[src/rtl/mux_sp_nch.sv]
// Tagged sample stream steered into per-channel first-word-fall-through FIFOs,
// re-emitted as channel-aligned frames with a guaranteed minimum frame spacing.
module mux_sp_nch #(
    parameter int DATA_WIDTH   = 24,
    parameter int NUM_CH       = 4,
    parameter int CHIDX_WIDTH  = 4,
    parameter int CH_BASE      = 1,
    parameter int FIFO_DEPTH   = 16,
    parameter int OUT_INTERVAL = 8
) (
    input  logic                         CLK,
    input  logic                         RST,
    input  logic                         Flush,
    input  logic [DATA_WIDTH-1:0]        Data_In,
    input  logic                         Data_In_Valid,
    input  logic [CHIDX_WIDTH-1:0]       Data_In_ChIdx,
    input  logic                         Ovf_Clr,
    output logic [NUM_CH*DATA_WIDTH-1:0] Data_Out,
    output logic                         Data_Out_Valid,
    output logic [NUM_CH-1:0]            Ch_Empty,
    output logic [NUM_CH-1:0]            Ovf_Flag
);

    localparam int PTR_W = $clog2(FIFO_DEPTH);
    localparam int CNT_W = $clog2(OUT_INTERVAL);
    localparam logic [PTR_W:0]   DEPTH_C  = (PTR_W+1)'(FIFO_DEPTH);
    localparam logic [CNT_W-1:0] HOLD_CNT = CNT_W'(OUT_INTERVAL - 2);

    typedef enum logic {
        ST_IDLE,
        ST_HOLD
    } state_e;

    // FIFO storage and bookkeeping
    logic [DATA_WIDTH-1:0] mem_q [NUM_CH][FIFO_DEPTH];
    logic [PTR_W-1:0]      wr_ptr_q [NUM_CH];
    logic [PTR_W-1:0]      wr_ptr_d [NUM_CH];
    logic [PTR_W-1:0]      rd_ptr_q [NUM_CH];
    logic [PTR_W-1:0]      rd_ptr_d [NUM_CH];
    logic [PTR_W:0]        count_q  [NUM_CH];
    logic [PTR_W:0]        count_d  [NUM_CH];

    logic [31:0]       tag_ext;
    logic [NUM_CH-1:0] tag_hit;
    logic [NUM_CH-1:0] full;
    logic [NUM_CH-1:0] empty;
    logic [NUM_CH-1:0] push;
    logic [NUM_CH-1:0] ovf_set;
    logic              pop;

    // Frame FSM and output registers
    state_e                   state_q, state_d;
    logic [CNT_W-1:0]         cnt_q, cnt_d;
    logic                     valid_q, valid_d;
    logic [NUM_CH*DATA_WIDTH-1:0] data_q, data_d;
    logic [NUM_CH-1:0]        ovf_q, ovf_d;

    assign tag_ext = 32'(Data_In_ChIdx);

    // Write-side decode. A full FIFO refuses the write even if it is popped on
    // the same edge, so stored data is never overwritten.
    always_comb begin
        for (int k = 0; k < NUM_CH; k++) begin
            tag_hit[k] = Data_In_Valid && (tag_ext == 32'(CH_BASE + k));
            full[k]    = (count_q[k] == DEPTH_C);
            empty[k]   = (count_q[k] == '0);
            push[k]    = tag_hit[k] && !full[k] && !Flush;
            ovf_set[k] = tag_hit[k] &&  full[k] && !Flush;
        end
    end

    // NOTE: every signal driven here gets a default first, so no path through
    // the case statement can leave a value unassigned and infer a latch.
    always_comb begin
        state_d = state_q;
        cnt_d   = cnt_q;
        valid_d = 1'b0;
        data_d  = data_q;
        pop     = 1'b0;

        if (Flush) begin
            state_d = ST_IDLE;
            cnt_d   = '0;
        end else begin
            case (state_q)
                ST_IDLE: begin
                    if (empty == '0) begin
                        pop     = 1'b1;
                        valid_d = 1'b1;
                        cnt_d   = HOLD_CNT;
                        state_d = ST_HOLD;
                        for (int k = 0; k < NUM_CH; k++) begin
                            data_d[k*DATA_WIDTH +: DATA_WIDTH] = mem_q[k][rd_ptr_q[k]];
                        end
                    end
                end
                ST_HOLD: begin
                    if (cnt_q == '0) begin
                        state_d = ST_IDLE;
                    end else begin
                        cnt_d = cnt_q - 1'b1;
                    end
                end
                default: state_d = ST_IDLE;
            endcase
        end
    end

    always_comb begin
        for (int k = 0; k < NUM_CH; k++) begin
            if (Flush) begin
                wr_ptr_d[k] = '0;
                rd_ptr_d[k] = '0;
                count_d[k]  = '0;
            end else begin
                wr_ptr_d[k] = wr_ptr_q[k] + PTR_W'(push[k]);
                rd_ptr_d[k] = rd_ptr_q[k] + PTR_W'(pop);
                count_d[k]  = count_q[k] + (PTR_W+1)'(push[k]) - (PTR_W+1)'(pop);
            end
        end
    end

    // Set beats clear when both happen on the same edge.
    always_comb begin
        if (Flush) begin
            ovf_d = '0;
        end else begin
            ovf_d = (ovf_q & ~{NUM_CH{Ovf_Clr}}) | ovf_set;
        end
    end

    always_ff @(posedge CLK or posedge RST) begin
        if (RST) begin
            state_q  <= ST_IDLE;
            cnt_q    <= '0;
            valid_q  <= 1'b0;
            data_q   <= '0;
            ovf_q    <= '0;
            wr_ptr_q <= '{default: '0};
            rd_ptr_q <= '{default: '0};
            count_q  <= '{default: '0};
        end else begin
            state_q  <= state_d;
            cnt_q    <= cnt_d;
            valid_q  <= valid_d;
            data_q   <= data_d;
            ovf_q    <= ovf_d;
            wr_ptr_q <= wr_ptr_d;
            rd_ptr_q <= rd_ptr_d;
            count_q  <= count_d;
        end
    end

    // NOTE: the storage array has no reset; occupancy is governed solely by the
    // reset counts, so stale words are never observable and the array can map to RAM.
    always_ff @(posedge CLK) begin
        for (int k = 0; k < NUM_CH; k++) begin
            if (push[k]) begin
                mem_q[k][wr_ptr_q[k]] <= Data_In;
            end
        end
    end

    assign Data_Out       = data_q;
    assign Data_Out_Valid = valid_q;
    assign Ch_Empty       = empty;
    assign Ovf_Flag       = ovf_q;

endmodule

[config.mk]
export PLATFORM = ihp-sg13g2
export DESIGN_NAME = mux_sp_nch
export DESIGN_NICKNAME = d
export VERILOG_FILES = /design/src/rtl/mux_sp_nch.sv
export SDC_FILE = /design/constraint.sdc
export NUM_CORES = 2
export LEC_CHECK = 0
export BUFFER_PORTS_ARGS = -buffer_cell sg13g2_buf_2
export CORE_MARGIN = 25
export CORE_UTILIZATION = 35
export DETAILED_ROUTE_END_ITERATION = 6
export SETUP_SLACK_MARGIN = 0.4
export SLEW_MARGIN = 20
export SYNTH_ARGS = -nofsm -noshare
export SYNTH_HDL_FRONTEND = slang
export SYNTH_SLANG_ARGS = --single-unit
export TNS_END_PERCENT = 10
[constraint.sdc]
create_clock -name CLK -period 3.4 [get_ports CLK]
set_input_delay 0.34 -clock CLK [delete_from_list [all_inputs] [get_ports CLK]]
set_output_delay 0.34 -clock CLK [all_outputs]
set_load 0.03 [all_outputs]
[ihp-sg13g2_excerpts/config.mk]
# Excerpt of ihp-sg13g2/config.mk
# A value set with ?= is a default, which the design's own settings replace.
export DONT_USE_CELLS += \
sg13g2_lgcp_1 \
sg13g2_sighold \
sg13g2_slgcp_1 \
sg13g2_dfrbp_2
export MIN_ROUTING_LAYER    ?= Metal2
export MAX_ROUTING_LAYER    ?= Metal5
[ihp-sg13g2_excerpts/tech.lef]
# Excerpt of ihp-sg13g2/lef/sg13g2_tech.lef
LAYER Metal1
  TYPE ROUTING ;
  DIRECTION HORIZONTAL ;
  PITCH 0.42 ;
  WIDTH 0.16 ;
END Metal1
LAYER Metal2
  TYPE ROUTING ;
  DIRECTION VERTICAL ;
  PITCH 0.48 ;
  WIDTH 0.20 ;
END Metal2
LAYER Metal3
  TYPE ROUTING ;
  DIRECTION HORIZONTAL ;
  PITCH 0.42 ;
  WIDTH 0.20 ;
END Metal3
LAYER Metal4
  TYPE ROUTING ;
  DIRECTION VERTICAL ;
  PITCH 0.48 ;
  WIDTH 0.20 ;
END Metal4
LAYER Metal5
  TYPE ROUTING ;
  DIRECTION HORIZONTAL ;
  PITCH 0.42 ;
  WIDTH 0.20 ;
END Metal5
# Excerpt of ihp-sg13g2/lef/sg13g2_stdcell.lef
SITE CoreSite
  CLASS CORE ;
  SIZE 0.48 BY 3.78 ;
END CoreSite
[ihp-sg13g2_excerpts/setRC.tcl]
# Excerpt of ihp-sg13g2/setRC.tcl
# Resistance in kohm and capacitance in pF, per um of wire. Final timing uses extracted values instead.
set_layer_rc -layer Metal2 -resistance 2.53519E-03 -capacitance 1.69121E-04
set_layer_rc -layer Metal3 -resistance 1.54329E-03 -capacitance 1.82832E-04
set_layer_rc -layer Metal4 -resistance 6.31424E-04 -capacitance 1.66454E-04
set_layer_rc -layer Metal5 -resistance 6.84051E-04 -capacitance 8.57431E-05
set_wire_rc -signal -resistance 2.07259E-03 -capacitance 1.73072E-04
set_wire_rc -clock -resistance 2.48603E-03 -capacitance 1.44812E-04
[ihp-sg13g2_excerpts/cells.lib]
/* Excerpt of the cell library that the flow read, with its values unchanged. Cells: for some kinds
   of gate, the type with the most instances after synthesis. Some cells of the worst setup path
   after layout are included. Some of that path's arcs have their delay table, with only the index
   points near the path's slews and loads. Where several tables fit an arc's edges, the slowest sets
   its delay; tables that set no delay on this path are left out. Further tables are examples, with
   their first few index points only. Other cells, attributes and tables are omitted. */
/* ihp-sg13g2/lib/sg13g2_stdcell_typ_1p20V_25C.lib */
library (sg13g2_stdcell_typ_1p20V_25C) {
  delay_model : table_lookup;
  capacitive_load_unit (1,pf);
  leakage_power_unit : "1pW";
  time_unit : "1ns";
  voltage_unit : "1V";
  nom_temperature : 25;
  nom_voltage : 1.2;
  operating_conditions (sg13g2_stdcell_typ_1p20V_25C) {
    process : 1;
    temperature : 25;
    voltage : 1.2;
  }
  lu_table_template (TIMING_DELAY_7x7ds1) {
    variable_1 : input_net_transition;
    variable_2 : total_output_net_capacitance;
  }
  power_lut_template (passive_POWER_7x1ds1) {
    variable_1 : input_transition_time;
  }
  cell (sg13g2_buf_1) {
    area : 7.2576;
    cell_leakage_power : 110.317;
    pin (X) {
      direction : "output";
      function : "A";
      max_capacitance : 0.3;
      timing () {
        related_pin : "A";
        timing_sense : positive_unate;
        timing_type : combinational;
        cell_rise (TIMING_DELAY_7x7ds1) {
          index_1 ("0.0966, 0.174, 0.3294, 0.6408");
          index_2 ("0.039, 0.0648");
          values ( \
            "0.192875, 0.26469", \
            "0.214343, 0.286279", \
            "0.246186, 0.317797", \
            "0.292117, 0.363637" \
          );
        }
      }
    }
    pin (A) {
      direction : "input";
      capacitance : 0.00226339;
    }
  }
  cell (sg13g2_dfrbpq_1) {
    area : 48.9888;
    cell_leakage_power : 510.516;
    pin (Q) {
      direction : "output";
      function : "IQ";
      max_capacitance : 0.3;
      timing () {
        related_pin : "CLK";
        timing_sense : non_unate;
        timing_type : rising_edge;
        cell_rise (TIMING_DELAY_7x7ds1) {
          index_1 ("0.0186, 0.0966");
          index_2 ("0.001, 0.0234, 0.039");
          values ( \
            "0.156312, 0.221556, 0.264872", \
            "0.193883, 0.259702, 0.303134" \
          );
        }
      }
    }
    pin (CLK) {
      direction : "input";
      capacitance : 0.00276968;
      internal_power () {
        rise_power (passive_POWER_7x1ds1) {
          index_1 ("0.0186, 0.0966");
          values ( \
            "0.0110468, 0.0106605" \
          );
        }
      }
    }
    pin (D) {
      direction : "input";
      capacitance : 0.00141962;
    }
    pin (RESET_B) {
      direction : "input";
      capacitance : 0.00508666;
    }
    ff (IQ,IQN) {
      clear : "RESET_B'";
      clocked_on : "CLK";
      next_state : "D";
    }
  }
  cell (sg13g2_mux2_1) {
    area : 18.144;
    cell_leakage_power : 246.339;
    pin (X) {
      direction : "output";
      function : "(!S*A0)+(S*A1)";
      max_capacitance : 0.3;
      timing () {
        related_pin : "S";
        timing_sense : negative_unate;
        timing_type : combinational;
        when : "(A0 * !A1)";
        cell_fall (TIMING_DELAY_7x7ds1) {
          index_1 ("0.0966, 0.174, 0.3294");
          index_2 ("0.001, 0.0234");
          values ( \
            "0.171992, 0.237997", \
            "0.193266, 0.259153", \
            "0.223782, 0.289763" \
          );
        }
      }
    }
    pin (A0) {
      direction : "input";
      capacitance : 0.00278055;
    }
    pin (A1) {
      direction : "input";
      capacitance : 0.00288461;
    }
    pin (S) {
      direction : "input";
      capacitance : 0.00505031;
    }
  }
  cell (sg13g2_nand2b_1) {
    area : 9.072;
    pin (Y) {
      direction : "output";
      function : "!(!A_N*B)";
      max_capacitance : 0.3;
      timing () {
        related_pin : "B";
        timing_sense : negative_unate;
        timing_type : combinational;
        cell_rise (TIMING_DELAY_7x7ds1) {
          index_1 ("0.0186, 0.0966, 0.174");
          index_2 ("0.0234, 0.039, 0.0648");
          values ( \
            "0.0904872, 0.133911, 0.205497", \
            "0.133828, 0.178331, 0.250164", \
            "0.168479, 0.217948, 0.292339" \
          );
        }
      }
    }
    pin (A_N) {
      direction : "input";
      capacitance : 0.00224218;
    }
    pin (B) {
      direction : "input";
      capacitance : 0.00302537;
    }
  }
  cell (sg13g2_nor2_2) {
    area : 10.8864;
    pin (Y) {
      direction : "output";
      function : "!(A+B)";
      max_capacitance : 0.3;
      timing () {
        related_pin : "B";
        timing_sense : negative_unate;
        timing_type : combinational;
        cell_rise (TIMING_DELAY_7x7ds1) {
          index_1 ("0.6408, 1.263, 2.5074");
          index_2 ("0.001, 0.0234");
          values ( \
            "0.0960221, 0.26652", \
            "0.121341, 0.34647", \
            "0.153764, 0.45101" \
          );
        }
      }
    }
    pin (A) {
      direction : "input";
      capacitance : 0.00580332;
    }
    pin (B) {
      direction : "input";
      capacitance : 0.00560432;
    }
  }
  cell (sg13g2_nor4_2) {
    area : 21.7728;
    pin (Y) {
      direction : "output";
      function : "!(A+B+C+D)";
      max_capacitance : 0.6;
      timing () {
        related_pin : "A";
        timing_sense : negative_unate;
        timing_type : combinational;
        cell_fall (TIMING_DELAY_7x7ds1) {
          index_1 ("0.0966, 0.174, 0.3294");
          index_2 ("0.001, 0.0468");
          values ( \
            "0.0613894, 0.131976", \
            "0.0820734, 0.169756", \
            "0.110979, 0.227688" \
          );
        }
      }
    }
    pin (A) {
      direction : "input";
      capacitance : 0.00575888;
    }
    pin (B) {
      direction : "input";
      capacitance : 0.00571716;
    }
    pin (C) {
      direction : "input";
      capacitance : 0.00567206;
    }
    pin (D) {
      direction : "input";
      capacitance : 0.00553397;
    }
  }
}
* Cells and area after synthesis, for the excerpt's cell types
** Cells by type
- dfrbpq_1 :: count 1693, area of all instances 82938.0 µm²
- mux2_1 :: count 1643, area of all instances 29810.6 µm²
- buf_1 :: count 281, area of all instances 2039.4 µm²
- nand2b_1 :: count 13, area of all instances 117.9 µm²
- nor4_2 :: count 8, area of all instances 174.2 µm²
- nor2_2 :: count 5, area of all instances 54.4 µm²
- types not in the excerpt (35) :: count 1096, area of all instances 27711.3 µm²
- all cells :: count 4739, area of all instances 142845.8 µm²

* Slew, load and delay along the final worst setup path
With extracted wires. A load is pins plus wire; the timer also models wire resistance, so a delay can differ from the table's value at that load.
** Start of the path
- Path type :: flip-flop to flip-flop
- Launch clock arrival :: 0.4496 ns
** Arcs
- dfrbpq_1 :: timing arc CLK -> Q, edge in and out rise -> rise, input wire delay 0.0000 ns, input slew 0.0249 ns, output load 0.0256 pF, arc delay 0.2307 ns
- nor4_2 :: timing arc A -> Y, edge in and out rise -> fall, input wire delay 0.0002 ns, input slew 0.1098 ns, output load 0.0126 pF, arc delay 0.0834 ns
- nand2b_1 :: timing arc B -> Y, edge in and out fall -> rise, input wire delay 0.0001 ns, input slew 0.0552 ns, output load 0.0512 pF, arc delay 0.1868 ns
- nand4_1 :: timing arc C -> Y, edge in and out rise -> fall, input wire delay 0.0040 ns, input slew 0.2167 ns, output load 0.0692 pF, arc delay 0.6868 ns
- nor2_2 :: timing arc B -> Y, edge in and out fall -> rise, input wire delay 0.0021 ns, input slew 0.7643 ns, output load 0.0096 pF, arc delay 0.1710 ns
- buf_4 :: timing arc A -> X, edge in and out rise -> rise, input wire delay 0.0000 ns, input slew 0.1612 ns, output load 0.1006 pF, arc delay 0.2132 ns
- buf_2 :: timing arc A -> X, edge in and out rise -> rise, input wire delay 0.0011 ns, input slew 0.1136 ns, output load 0.0974 pF, arc delay 0.2368 ns
- buf_1 :: timing arc A -> X, edge in and out rise -> rise, input wire delay 0.0102 ns, input slew 0.2049 ns, output load 0.0550 pF, arc delay 0.2645 ns
- mux2_1 :: timing arc S -> X, edge in and out rise -> fall, input wire delay 0.0004 ns, input slew 0.2288 ns, output load 0.0036 pF, arc delay 0.2118 ns
** At the end point
- Arrival time :: 2.7528 ns
- Required time :: 3.7299 ns
- Setup slack :: 0.9771 ns

==> run metrics <==
Min-Delay Path Class=in -> reg; Die H=689 microns; Die ar.=0.475 sq mm; TAP cells=0; Die W=689 microns; largest net degree at the start of global routing=17; Slew headroom=69.5%; Clk Latency, worst-skew pair=0.45 ns; compound-cell area share of the yosys netlist=0.297%; largest family of logic cells by synthesized area=multiplexers; final worst-path cycle share=71.3%; Placeable Area=0.405 sq mm; XOR/XNOR share of the synthesized area=0.406%; CP endpoint kind=register; Nets=6810; Final min period=2.42 ns; Fillers=22930; clock transition at the registers of the reported paths=0.02 ns; Clock Tree Buf Depth=4; Synth top area share=58.1%; status=finished with violations; Vias=41702; gr ovfl total=0; CTS tree=built; Avg Cell Area, Syn=30.1 sq um; mux cell area share after synthesis=33.7%; CP arrival=2.75 ns; clock tree sinks=1693; Setup Fix Bufs, Post-CTS=0; failing checks=max-fanout violations; Leak Pwr=16200 nW; H-tree levels=5; Clock Skews=0.0106 ns; Vias/cell=6.14; synth unique cells=41; Synth Register Bits=1693; GRT Total Usage=7.10%; first-pass GRT wire length=389000 microns; Synth Instances=4739; Cell Rows=168; placed cell count=6511; Post-CTS Hold Buffers=3; max-slew violations=0; IO Pins=138; share of cells above drive strength 1=7.91%; Worst Path Max Fanout=8; routability cong.=0.467; Seq/Total Area, Yosys=58.1%; power per cell area=282 mW/mm^2; routed len/inst=39.3 microns; PostCTS Resize Cnt=0; Finished Core Util=40.6%; setup TNS=0 ns; Remaining DRCs=0; WHS=0.147 ns; Area Growth Syn to Fin=15.2%; synthesized area=0.143 sq mm; dpl ws=0.853 ns; RSZ-0062 raised after global routing=false; final setup violation count=0; Routed Wire Length=267000 microns; CP required=3.73 ns; Port Buf Inserts=137; Syn. warnings=1; DR pass1 iterations=5; leading area contributor after synthesis=dfrbpq_1; CTS Buf Count=261; starting density of the core=35.2%; clock root cell=buf_16; post-DP HPWL=199000 microns; vias in the first global route=46915; Hold Fails Final Rpt=0; Final Non-Filler Cells=6790; max-cap viol count=0; final worst slack=0.977 ns; largest cells by area after synthesis=dfrbpq_1 58%, mux2_1 21%, mux4_1 13%; ANT nets after route=0; DRT iter0 DRCs=1503; max-fanout violation count=2; IR drop worst, VDD=8.00 mV; Startpoint Class=register; Slew @ Worst Pin=0.764 ns; initial antenna violation count=9; Max Fclk=0.413 GHz; Simple-Gate Fraction of Synth Area=1.76%; Crit Path Category=reg -> reg
## cell families after synthesis
family | count (synthesis)
muxes | 2123
AOI/OAI and AO/OA | 40
buffers and inverters | 584
xor gates and xnor gates | 40
and+or+nand+nor | 258
other | 1
DFF | 1693
## synthesized netlist by cell type
cell type and number:
nor2_1 71, buf_8 121, or2_1 3, nor4_2 8, nand4_1 8, and2_1 8
a21oi_1 15, a221oi_1 1, a21o_1 7, nor2_2 5, tiehi 1, or3_1 4
dfrbpq_1 1693, a21oi_2 5, a22oi_1 2, o21ai_1 10, and2_2 1, xor2_1 16
or4_1 1, buf_16 40, inv_1 17, and3_1 4, and4_1 7, nand3_1 23
mux2_1 1643, buf_4 65, xnor2_1 24, nor2b_2 5, nor2b_1 22, nand3b_1 3
mux4_1 480, buf_1 281, nor4_1 1, nand2b_1 13, nor3_2 4, nor3_1 3
nand2_1 31, buf_2 60, nand2_2 22, and3_2 4, nand2b_2 7
## critical path, cell delays in order, from the launching register on
cell and delay [ns]:
dfrbpq_1 0.23, nor4_2 0.08, nand2b_1 0.19, nand4_1 0.69
nor2_2 0.17, buf_4 0.21, buf_2 0.24, buf_1 0.26
mux2_1 0.21
## per-stage QoR
stage          power [mW]  cell area (sq um)
2_1_floorplan        28.5             154000
3_3_place_gp         28.9             152000
3_5_place_dp         28.9             152000
4_1_cts              46.5             165000
5_1_grt              47.4             165000
6_report             46.4             165000
## flip-flops by register name, indices dropped and copies added, names as in the netlist
register	cells
Data_Out	96
Data_Out_Valid	1
Ovf_Flag	4
cnt_q	3
count_q	20
mem_q	1536
rd_ptr_q	16
state_q	1
wr_ptr_q	16
## report_power, final
group          switching (mW)  internal [mW]  total (mW)
Combinational           0.745          0.522        1.27
Sequential             0.0853           27.3        27.4
Clock                    6.06           11.7        17.8
Total                    6.89           39.5        46.4
## metal layers
layer / vias to the layer above / share of wire [%] / track usage (%) / routed length, microns
Metal1: 21845 / - / - / -
Metal2: 19602 / 53 / 16.7 / 141000
Metal3: 253 / 46 / 12.1 / 124000
Metal4: 2 / 0.79 / 0.0525 / 2110
Metal5: - / 0.0053 / 0 / 14
## worst paths after layout
| path | from | to | slack, ns | cells after the start |
|---|---|---|---|---|
| setup / recovery | count_q[2]$_DFF_PP0_ | Data_Out[44]$_DFFE_PP0P_ | 0.98 | 8 |
| hold / removal | Ovf_Clr | Ovf_Flag[0]$_DFF_PP0_ | 0.15 | 4 |
| setup reg to reg | count_q[2]$_DFF_PP0_ | Data_Out[44]$_DFFE_PP0P_ | 0.98 | 8 |
| hold reg to reg | Data_Out[55]$_DFFE_PP0P_ | Data_Out[55]$_DFFE_PP0P_ | 0.31 | 1 |
| max in group asynchronous | RST | Data_Out[91]$_DFFE_PP0P_ | 2.17 | 5 |
| min in group asynchronous | RST | wr_ptr_q[14]$_DFF_PP0_ | 0.29 | 2 |
## cells in the final DEF, fill, tap and decap left out, drive strengths merged, types with 3 or more instances in the layout
cell / n
dfrbpq: 1693
mux2: 1643
tiehi: 1536
buf: 1078
mux4: 480
nor2: 76
nand2: 53
nor2b: 27
xnor2: 24
nand3: 23
a21oi: 20
nand2b: 20
inv: 17
xor2: 16
o21ai: 10
nor4: 9
and2: 9
nand4: 8
and3: 8
and4: 7
a21o: 7
nor3: 7
or3: 4
or2: 3
nand3b: 3
dlygate4sd3: 3
## cell type report
cell class | count | area [sq um] | area share [%]
clock buffers | 274 | 12400 | 7.54
inverters | 17 | 94.3 | 0.0573
tie cells | 1536 | 11100 | 6.78
multi-input cells | 2461 | 51600 | 31.4
repair buffers | 807 | 6310 | 3.84
diodes | 2 | 10.9 | 0.00662
flip-flops and latches | 1693 | 82900 | 50.4
(Power assumes the default switching activity.)
